### config.mk
export PLATFORM = asap7
export DESIGN_NAME = edge_event_monitor
export DESIGN_NICKNAME = d
export VERILOG_FILES = /design/src/rtl/edge_event_monitor.sv
export SDC_FILE = /design/constraint.sdc
export NUM_CORES = 1
export LEC_CHECK = 0
export BUFFER_PORTS_ARGS = -buffer_cell BUFx2_ASAP7_75t_R
export CORE_ASPECT_RATIO = 0.7
export CORE_UTILIZATION = 52
export CORNER = TC
export CTS_CLUSTER_SIZE = 10
export DETAILED_ROUTE_END_ITERATION = 7
export PLACE_DENSITY_LB_ADDON = 0.12
export SLEW_MARGIN = 10
export SYNTH_ARGS = -nofsm -noshare
export SYNTH_HDL_FRONTEND = slang
export SYNTH_SLANG_ARGS = --single-unit
### constraint.sdc
# times in ps, capacitances in fF
create_clock -name clk -period 220 [get_ports clk]
set_input_delay 22 -clock clk [delete_from_list [all_inputs] [get_ports clk]]
set_output_delay 22 -clock clk [all_outputs]
set_load 2 [all_outputs]
### src/rtl/edge_event_monitor.sv
// edge_event_monitor
// Multi-channel synchronous edge detector. Each channel can be set to detect
// rising, falling or both edges and provides a one-cycle event pulse, a sticky
// flag and a saturating event counter. irq is the registered OR of all sticky
// flags. cnt_out muxes one channel's counter out for status/debug reads.
//
// Optional build macro EDGE_MON_TIMESTAMP_EN adds a 32-bit free-running cycle
// counter and a per-channel timestamp (ts_out) captured on each counted hit.

module edge_event_monitor #(
    parameter int NCH   = 4,
    parameter int CNT_W = 8,
    parameter int SEL_W = (NCH > 1) ? $clog2(NCH) : 1
) (
    input  logic                 clk,
    input  logic                 rst,
    input  logic [NCH-1:0]       sig_in,
    input  logic [2*NCH-1:0]     mode,
    input  logic [NCH-1:0]       clr,
    input  logic [SEL_W-1:0]     cnt_sel,
    output logic [NCH-1:0]       evt,
    output logic [NCH-1:0]       sticky,
    output logic                 irq,
`ifdef EDGE_MON_TIMESTAMP_EN
    output logic [32*NCH-1:0]    ts_out,
`endif
    output logic [CNT_W-1:0]     cnt_out
);

    localparam logic [CNT_W-1:0] CNT_MAX  = {CNT_W{1'b1}};
    localparam logic [CNT_W-1:0] CNT_ONE  = {{(CNT_W-1){1'b0}}, 1'b1};
    localparam logic [CNT_W-1:0] CNT_ZERO = {CNT_W{1'b0}};

    logic [NCH-1:0]            s_q;
    logic [NCH-1:0]            p_q;
    logic [1:0]                prime_r;
    logic                      primed_s;
    logic [NCH-1:0]            hit_s;
    logic [NCH-1:0]            evt_r;
    logic [NCH-1:0]            sticky_r;
    logic                      irq_r;
    logic [NCH-1:0][CNT_W-1:0] cnt_r;
    logic [CNT_W-1:0]          cnt_out_s;

    // Two-deep sample pipeline: s_q is the current sample, p_q the previous one.
    always_ff @(posedge clk) begin
        if (rst) begin
            s_q <= {NCH{1'b0}};
            p_q <= {NCH{1'b0}};
        end else begin
            s_q <= sig_in;
            p_q <= s_q;
        end
    end

    // Prime counter: p_q only holds a genuine sample two clocks after reset,
    // so detection stays masked until then to avoid edges against reset values.
    always_ff @(posedge clk) begin
        if (rst) begin
            prime_r <= 2'd0;
        end else if (prime_r != 2'd2) begin
            prime_r <= prime_r + 2'd1;
        end else begin
            prime_r <= prime_r;
        end
    end

    assign primed_s = (prime_r == 2'd2);

    // Per-channel edge qualification against the mode currently applied.
    always_comb begin
        hit_s = {NCH{1'b0}};
        for (int i = 0; i < NCH; i++) begin
            hit_s[i] = primed_s &
                       ((mode[2*i]   & s_q[i] & ~p_q[i]) |
                        (mode[2*i+1] & ~s_q[i] & p_q[i]));
        end
    end

    // Event pulse register; clr never masks the pulse.
    always_ff @(posedge clk) begin
        if (rst) begin
            evt_r <= {NCH{1'b0}};
        end else begin
            evt_r <= hit_s;
        end
    end

    // Sticky flags: set on hit, clear on clr; a same-cycle hit wins over clr.
    always_ff @(posedge clk) begin
        if (rst) begin
            sticky_r <= {NCH{1'b0}};
        end else begin
            for (int i = 0; i < NCH; i++) begin
                if (clr[i]) begin
                    sticky_r[i] <= hit_s[i];
                end else begin
                    sticky_r[i] <= sticky_r[i] | hit_s[i];
                end
            end
        end
    end

    // Saturating counters; clr with a same-cycle hit clears then counts (=1).
    always_ff @(posedge clk) begin
        if (rst) begin
            cnt_r <= {NCH{CNT_ZERO}};
        end else begin
            for (int i = 0; i < NCH; i++) begin
                if (clr[i]) begin
                    cnt_r[i] <= hit_s[i] ? CNT_ONE : CNT_ZERO;
                end else if (hit_s[i] && (cnt_r[i] != CNT_MAX)) begin
                    cnt_r[i] <= cnt_r[i] + CNT_ONE;
                end else begin
                    cnt_r[i] <= cnt_r[i];
                end
            end
        end
    end

    // Interrupt follows the sticky flags by one clock.
    always_ff @(posedge clk) begin
        if (rst) begin
            irq_r <= 1'b0;
        end else begin
            irq_r <= |sticky_r;
        end
    end

    // Counter read mux; out-of-range selects read as zero.
    always_comb begin
        cnt_out_s = CNT_ZERO;
        for (int i = 0; i < NCH; i++) begin
            if (int'(cnt_sel) == i) begin
                cnt_out_s = cnt_r[i];
            end else begin
                cnt_out_s = cnt_out_s;
            end
        end
    end

`ifdef EDGE_MON_TIMESTAMP_EN
    logic [31:0]          cyc_r;
    logic [NCH-1:0][31:0] ts_r;

    // Free-running cycle counter, wraps naturally at 2^32.
    always_ff @(posedge clk) begin
        if (rst) begin
            cyc_r <= 32'd0;
        end else begin
            cyc_r <= cyc_r + 32'd1;
        end
    end

    // Timestamp capture on hit; clr without a hit zeroes the slice.
    always_ff @(posedge clk) begin
        if (rst) begin
            ts_r <= {NCH{32'd0}};
        end else begin
            for (int i = 0; i < NCH; i++) begin
                if (hit_s[i]) begin
                    ts_r[i] <= cyc_r;
                end else if (clr[i]) begin
                    ts_r[i] <= 32'd0;
                end else begin
                    ts_r[i] <= ts_r[i];
                end
            end
        end
    end

    assign ts_out = ts_r;
`endif

    assign evt     = evt_r;
    assign sticky  = sticky_r;
    assign irq     = irq_r;
    assign cnt_out = cnt_out_s;

endmodule

==> flow_summary.toml, run 1 <==
[sta]
fmax_mhz = 3885
min_period_ps = 257.4
slew_viol_final = 0
slew_headroom = 0.7732
finalClockSkew_ps = 6.713
hold_viol_final = 0
period_share = 1.170
finalSetupViolCount = 26
postLayoutSetupSlackWorst_ps = -37.42
rsz0062_at_grt = "yes"
tightest_slew_ps = 72.56

[clock_tree]
cts_buffer_depth = 2
cts.sinks = 51
path_clk_slew_ps = 51
cts_max_level = 2
cts_root_buf = "BUFx2"
clock_latency_ps = 59
cts_tree = "done"
cts_made_buffers = 5

[route]
wl_m4_um = 75
dr_total_vias = 3063
drt-m2-wl_um = 346
ant_nets = 0
first_iter_violations = 64
dr_wl_m3_um = 343
dr.pass1.iters = 3
avgRoutedWirePerCell_um = 1.701
via_per_inst = 6.644
wirelength_um = 784
drc_errors = 0

[min_path]
hp-class = "input pin to register"

[die]
coreArea_um2 = 67.43
die_area_um2 = 108.7
io_pins = 37
die_y_um = 9.028
dieWidth_um = 12.04
rows = 25
start_util = 0.5442

[pwr]
p_int_uw = 392.4
irDropWorstVdd_v = 0.007242
p_clk_frac = 0.333
net-switching-power_uw = 133.4
powerDensity_nw_per_um2 = 10640
p_comb_frac = 0.134
leakagePower_nw = 53.49
seq_power_share = 0.534
p_sw_frac = 0.2537
design_power_total_uw = 525.9

[setup_path]
crit_path_end = "cnt_out[0]"
cpMaxStageDelayCell = "DFFHQNx1"
r2r_slack_ps = -18
crit_arrival_ps = 235
cp-end-kind = "output pin"
rr_endpoint = "cnt_r[15]"
required_ps = 198
crit_cells = 5
critical_path.startpoint = "cnt_r[24]"
critPathBufInv = 2
startpoint_type = "register"
cp_common_cell = "BUFx3"
path_class = "register to output pin"
rr_worst_depth = 5
path_cells = "BUFx3 > NAND2x1 > OA211x2 > AO21x1 > BUFx3"
crit_family = "flip-flops"
crit-reg2reg-launch = "cnt_r[8]"
cp_max_fo = 2
cp_slowest_stage_delay_ps = 64

[finish]
antenna_cells = 0
nets = 430
layout_commonest_cell = "BUFx3"
final_util = 0.7328
instances_no_fill = 461
drive_above_1_share = 0.4818
area_growth_syn_to_layout_pct = 34.64
final_cell_mix = "75 x BUFx3, 54 x BUFx2, 51 x DFFHQNx1, 26 x INVx1, 26 x OAI21x1"

[grt]
grt_pass1_vias = 2727
grt_overflow = 0
grt_pass1_wl_um = 1198
grt_start_max_net_pins = 17
track_usage = 0.08534

[placed_design]
gp_congestion = 0.5253
dp.cells = 400
portBuffers = 36
dpl.hpwl_um = 557.9

[yosys]
synth.distinct_cells = 26
avgSynthCellArea_um2 = 0.1288
syn_inst = 285
synth_fp_nets = 305
synth_seq_area_share = 0.4052
synth_area_um2 = 36.70
synth_seq_cells = 51
ys_warn_count = 1

[run]
maxCapViolCount = 0

[run_status]
status = "finished with violations"
violations = "setup timing"
[cell families (layout without fill, tap and decap cells)]
family | count (synthesis) | in the layout | share of synthesized area
simple gates | 111 | 113 | 0.2749
compound gates | 80 | 80 | 0.2463
flops | 51 | 51 | 0.4052
buf+inv | 42 | 166 | 0.06913
xor+xnor | 1 | 1 | 0.004370
[worst register-to-register path, delay by kind of cell, from the launching register on]
family,cells,stage delay (ps)
and+or+nand+nor,3,126
DFF,1,64
buffers and inverters,1,23
AOI/OAI and AO/OA,1,15
[cells in the mapped netlist]
| cell type | number | share of area |
|---|---|---|
| DFFHQNx1 | 51 | 0.41 |
| INVx1 | 29 | 0.035 |
| OAI21x1 | 26 | 0.083 |
| OA211x2 | 24 | 0.076 |
| NAND2x1 | 22 | 0.052 |
| NOR2x1 | 21 | 0.050 |
| OR3x1 | 21 | 0.050 |
| AO21x1 | 17 | 0.041 |
| AND3x1 | 12 | 0.029 |
| OR4x1 | 11 | 0.031 |
| OR2x2 | 9 | 0.021 |
| BUFx2 | 7 | 0.014 |
| AND2x2 | 6 | 0.014 |
| OA21x2 | 6 | 0.017 |
| BUFx6f | 4 | 0.016 |
| AND3x2 | 3 | 0.0083 |
| AOI211x1 | 3 | 0.014 |
| AND4x1 | 2 | 0.0056 |
| BUFx3 | 2 | 0.0048 |
| OA22x2 | 2 | 0.0079 |
| OAI22x1 | 2 | 0.0079 |
| NOR3x1 | 1 | 0.0044 |
| OR2x4 | 1 | 0.0032 |
| OR3x2 | 1 | 0.0028 |
| OR4x2 | 1 | 0.0032 |
| XNOR2x2 | 1 | 0.0044 |
[metrics by stage]
stage | TNS, ps | cell area [um^2] | hold WS [ps] | worst slack (ps)
after floorplan | -97.68 | 36.76 | 17.69 | -15.30
after detailed placement | -38.50 | 43.42 | 42.76 | -9.254
after CTS | -322.5 | 47.43 | 0.4032 | -37.34
after global placement | -6.911 | 43.42 | 42.10 | -5.479
final | -399.6 | 49.41 | 2.522 | -37.42
after global routing | -576.6 | 49.41 | 0.8024 | -44.53
[per-layer routing]
layer	global-route usage	vias up	share of wire
M1	-	1242	-
M2	0.2163	1646	0.44
M3	0.1512	155	0.44
M4	0.02681	20	0.096
M5	0.02047	0	0.024
M6	0	0	0
M7	0	-	0
[power by group through the flow]
| stage | Sequential, mW | Clock, mW | Combinational, mW |
|---|---|---|---|
| final | 0.281 | 0.175 | 0.0702 |
| after global routing | 0.281 | 0.182 | 0.0731 |
| after detailed placement | 0.293 | 0 | 0.0533 |
| after global placement | 0.293 | 0 | 0.0529 |
| after CTS | 0.280 | 0.174 | 0.0627 |
| after floorplan | 0.293 | 0 | 0.0339 |
[layout make-up]
| cell class | instances | area, um^2 |
|---|---|---|
| multi-input combinational | 194 | 19.89 |
| fill | 339 | 18.02 |
| sequential | 51 | 14.87 |
| timing repair buffer | 129 | 10.86 |
| tap | 50 | 1.458 |
| inverter | 29 | 1.312 |
| clock buffer | 7 | 0.9185 |
| clock inverter | 1 | 0.1021 |
[worst min-delay path by stage]
stage	start	endpoint	slack, ps	depth (start not counted)
6_report	clr[1]	cnt_r[15]	3	4
5_1_grt	sig_in[3]	s_q[3]	0.8	4
4_1_cts	clr[2]	cnt_r[16]	0.4	4
3_5_place_dp	clr[1]	cnt_r[15]	43	2
3_3_place_gp	clr[1]	cnt_r[15]	42	2
2_1_floorplan	clr[1]	cnt_r[15]	18	1
[flip-flops by register name, indices dropped and copies added (netlist names)]
name / count
prime_r: 2
sticky: 4
evt: 4
s_q: 4
irq: 1
p_q: 4
cnt_r: 32
[timing repair]
item	CTS	global route
gates resized for setup	11	9
cloned	0	2
hold endpoints to repair	15	2
endpoints found under the setup margin	28	30
pin swaps	14	16
setup buffers	16	16
hold buffers	19	2
(Power assumes the default switching activity.)
==> run 2: changes to the inputs <==
CORE_UTILIZATION = 55   (was 52)
CTS_CLUSTER_SIZE = not set   (was 10)
clock period = 322 ps   (was 220 ps; I/O delays follow)
==> flow_summary.toml, run 2 (synthesis gave the netlist of run 1 again) <==
[grt]
grt_overflow = 0
grt_start_max_net_pins = 33
grt_pass1_vias = 2433
grt_pass1_wl_um = 1088
track_usage = 0.08120

[clock_tree]
cts_max_level = 2
cts_root_buf = "BUFx2"
clock_latency_ps = 61
path_clk_slew_ps = 51
cts_buffer_depth = 2
cts.sinks = 51
cts_tree = "done"
cts_made_buffers = 5

[placed_design]
portBuffers = 36
dpl.hpwl_um = 498.3
pre_cts_slack_ps = 62.97
placed_area_um2 = 39.69
gp_congestion = 0.5615

[route]
wirelength_um = 667
ant_nets = 0
avgRoutedWirePerCell_um = 1.732
drc_errors = 0
dr_total_vias = 2686
dr.pass1.iters = 4
via_per_inst = 6.977
first_iter_violations = 98

[finish]
top_register = "cnt_r"
final_cell_mix = "58 x BUFx2, 51 x DFFHQNx1, 29 x INVx1, 26 x OAI21x1, 24 x OA211x2"
area_growth_syn_to_layout_pct = 14.22
final_area_um2 = 41.92
nets = 354
antenna_cells = 0
largest_reg_flops = 32
layout_commonest_cell = "BUFx2"
final_util = 0.6389
drive_above_1_share = 0.3493
num-fill-cells = 363

[sta]
postLayoutSetupSlackWorst_ps = 42.67
tns_ps = 0
rsz0062_at_grt = "no"
slew_viol_final = 0
min_period_ps = 279.3
finalClockSkew_ps = 6.756
fmax_mhz = 3580
finalSetupViolCount = 0
tightest_slew_ps = 140.4
slew_headroom = 0.5612
period_share = 0.8675
hold_viol_final = 0

[setup_path]
crit-reg2reg-launch = "cnt_r[0]"
rr_worst_depth = 5
rr_endpoint = "cnt_r[7]"
r2r_slack_ps = 54
cp_max_fo = 7
path_cells = "NAND2x1 > OA211x2 > AO21x1 > BUFx2"
crit_family = "flip-flops"
crit_cells = 4
cp-end-kind = "output pin"
required_ps = 290
crit_arrival_ps = 247
cpMaxStageDelayCell = "DFFHQNx1"
cp_slowest_stage_delay_ps = 86
path_class = "register to output pin"
critPathBufInv = 1
startpoint_type = "register"

[min_path]
hp-class = "input pin to register"
hold_depth = 4
hp-start = "mode[7]"
hold_end = "evt[3]"

[pwr]
p_clk_frac = 0.307
design_power_total_uw = 327.5
powerDensity_nw_per_um2 = 7812
p_comb_frac = 0.107
p_sw_frac = 0.2710
net-switching-power_uw = 88.74
seq_power_share = 0.586
leakagePower_nw = 37.11
irDropWorstVdd_v = 0.002639
p_int_uw = 238.7

[die]
die_y_um = 8.834
start_util = 0.5593
die_area_um2 = 103.9
rows = 25
io_pins = 37
coreArea_um2 = 65.61
dieWidth_um = 11.76

[run_status]
status = "completed"

[run]
maxCapViolCount = 0
run 2: changes by cell type in the layout (fill, tap and decap cells not counted), moves of 2 or more:
| cell | delta |
|---|---|
| INVx2 | -3 |
| OR2x6 | -2 |
| INVx1 | +3 |
| BUFx3 | -73 |
| BUFx6f | -5 |
| BUFx2 | +4 |
| OR2x2 | +2 |
| NAND2x1 | +2 |
| NAND2x2 | -3 |
run 2: power by group through the flow:
stage / Clock [mW] / Sequential, mW / Combinational [mW]
6_report: 0.100 / 0.192 / 0.0351
5_1_grt: 0.105 / 0.192 / 0.0369
4_1_cts: 0.101 / 0.192 / 0.0352
3_5_place_dp: 0 / 0.201 / 0.0319
3_3_place_gp: 0 / 0.201 / 0.0318
2_1_floorplan: 0 / 0.200 / 0.0229
run 2: stage by stage:
step | hold slack, ps | std cells
after global routing | 5.625 | 385
after detailed placement | 53.24 | 360
after global placement | 52.87 | 360
after floorplan | 27.89 | 285
after CTS | 6.538 | 385
final | 7.045 | 385
run 2: worst max-delay path by stage:
stage | startpoint | endpoint | slack, ps
after floorplan | cnt_r[16] | cnt_r[16] | 87
after global placement | cnt_r[17] | cnt_r[16] | 70
after detailed placement | cnt_r[17] | cnt_r[16] | 63
after CTS | cnt_r[24] | cnt_out[0] | 43
after global routing | cnt_r[24] | cnt_out[0] | 35
final | cnt_r[24] | cnt_out[0] | 43
run 2: final cells by class:
class                   count  area [um^2]  share of cell area
multi-input cells         192        19.29              0.4602
flip-flops and latches     51        14.87              0.3548
repair buffers             55        4.039             0.09635
well taps                  50        1.458             0.03478
inverters                  29        1.268             0.03026
clock buffers               6       0.5686             0.01357
clock inverters             2       0.4228             0.01009
run 2: what timing repair did:
item / 4_1_cts / 5_1_grt
gates resized for setup: 0 / 0
setup buffers: 0 / 0
hold buffers: 17 / 0
endpoints found under the hold margin: 15 / 0
run 2: worst reg2reg max path, delay by kind of cell, from the launching register on:
kind | cells | stage delay (ps)
buffers and inverters | 1 | 21
AOI/OAI and AO/OA | 1 | 14
and+or+nand+nor | 3 | 136
DFF | 1 | 85
run 2: per-layer routing:
metal,track usage,wire length [um],vias to the layer above
M7,0,0,-
M6,0,0,0
M5,0.02258,16,0
M4,0.03160,66,21
M3,0.1328,274,144
M2,0.2121,308,1434
M1,-,-,1087
==> run 3: changes to the inputs <==
GPL_TIMING_DRIVEN = 0   (was not set)
==> flow_summary.toml, run 3 (synthesis gave the netlist of run 1 again) <==
[run_status]
status = "completed"

[route]
dr_total_vias = 2740
dr_wl_m3_um = 316
wl_m4_um = 72
avgRoutedWirePerCell_um = 1.802
drc_errors = 0
dr.pass1.iters = 4
drt-m2-wl_um = 306
first_iter_violations = 87
ant_nets = 0
top_layer = "M5"
via_per_inst = 6.972
wirelength_um = 708

[die]
coreArea_um2 = 65.61
rows = 25
die_area_um2 = 103.9
dieWidth_um = 11.76
io_pins = 37
die_y_um = 8.834
start_util = 0.5593

[finish]
multiInputGateArea_um2 = 19.29
nets = 362
top_register = "cnt_r"
instances_no_fill = 393
antenna_cells = 0
drive_above_1_share = 0.3644
final_cell_mix = "63 x BUFx2, 51 x DFFHQNx1, 29 x INVx1, 26 x OAI21x1, 24 x OA211x2"
layout_commonest_cell = "BUFx2"
regArea_um2 = 14.87
area_growth_syn_to_layout_pct = 16.61
largest_reg_flops = 32
num-fill-cells = 360

[clock_tree]
cts_root_buf = "BUFx2"
cts_tree = "done"
clock_latency_ps = 62
cts_setup_buffers = 0
cts_buffer_depth = 2
ctsResizeCount = 0
cts.sinks = 51
cts_made_buffers = 5
cts_max_level = 2
path_clk_slew_ps = 52

[setup_path]
crit-reg2reg-launch = "cnt_r[17]"
cp_slowest_stage_delay_ps = 77
path_cells = "INVx1 > OA211x2 > AO21x1 > BUFx2"
cpMaxStageDelayCell = "DFFHQNx1"
required_ps = 290
rr_endpoint = "cnt_r[16]"
rr_worst_depth = 6
cp_max_fo = 5
r2r_slack_ps = 71
path_class = "register to output pin"
crit_arrival_ps = 242
startpoint_type = "register"
cp-end-kind = "output pin"

[sta]
rsz0062_at_grt = "no"
slew_headroom = 0.7012
finalClockSkew_ps = 7.721
period_share = 0.8516
hold_viol_final = 0
fmax_mhz = 3647
slew_viol_final = 0
finalSetupViolCount = 0
tightest_slew_ps = 95.61
whs_ps = 5.756
tns_ps = 0
min_period_ps = 274.2

[run]
maxCapViolCount = 0

[placed_design]
dp.cells = 370
dpl.hpwl_um = 517.4
portBuffers = 35
gp_congestion = 0.5408

[pwr]
leakagePower_nw = 39.47
powerDensity_nw_per_um2 = 8082
design_power_total_uw = 345.8
irDropWorstVdd_v = 0.003519

[min_path]
hp-class = "input pin to register"
hold_end = "evt[3]"
hold_depth = 4
hp-start = "mode[7]"

[grt]
grt_pass1_wl_um = 1182
track_usage = 0.08802
grt_overflow = 0
grt_pass1_vias = 2589
grt_start_max_net_pins = 17
run 3: changes by cell type in the layout (fill, tap and decap cells not counted), sizes merged:
cell     change
BUF          +9
CKINVDC      -1
run 3: power breakdown:
group | total [mW] | switching [mW] | internal, mW
clock | 0.117 | 0.0653 | 0.0520
sequential | 0.192 | 0.00259 | 0.189
combinational | 0.0368 | 0.0199 | 0.0169
total | 0.346 | 0.0878 | 0.258
run 3: final cells by class:
type / count / share of cell area
plain buffers: 13 / 0.02964
well taps: 50 / 0.03407
clock buffers: 7 / 0.02044
multi-input cells: 192 / 0.4508
flip-flops and latches: 51 / 0.3475
inverters: 29 / 0.02964
clock inverters: 1 / 0.002726
repair buffers: 50 / 0.08518
run 3: repair_timing:
| action | CTS | global route |
|---|---|---|
| hold endpoints to repair | 11 | 0 |
| hold buffers | 15 | 0 |
| setup endpoints to repair | 0 | 0 |
run 3: critical path: cells and delay by family, from the launching register on:
kind            cells  cell delay [ps]
compound gates      2               58
flops               1               77
buf+inv             2               45
run 3: how the worst max path moves through the flow:
stage / start / to / slack [ps] / cells past startpoint
3_5_place_dp: cnt_r[17] / cnt_r[16] / 75 / 6
6_report: cnt_r[8] / cnt_out[0] / 48 / 4
2_1_floorplan: cnt_r[16] / cnt_r[16] / 87 / 7
3_3_place_gp: cnt_r[17] / cnt_r[16] / 74 / 6
4_1_cts: cnt_r[8] / cnt_out[0] / 48 / 4
5_1_grt: cnt_r[8] / cnt_out[0] / 37 / 4
run 3: metal layers:
| metal | GRT usage | vias up |
|---|---|---|
| M1 | - | 1103 |
| M2 | 0.2227 | 1475 |
| M3 | 0.1544 | 147 |
| M4 | 0.03590 | 15 |
| M5 | 0.01724 | 0 |
| M6 | 0 | 0 |
| M7 | 0 | - |
run 3: through the flow:
step,setup slack [ps],utilization,cell area (um^2)
finish,47.77,0.6522,42.79
global route,37.32,0.6522,42.79
CTS,48.28,0.6522,42.79
detailed placement,74.96,0.6204,40.71
global placement,74.04,0.6204,40.71
floorplan,86.70,-,36.70
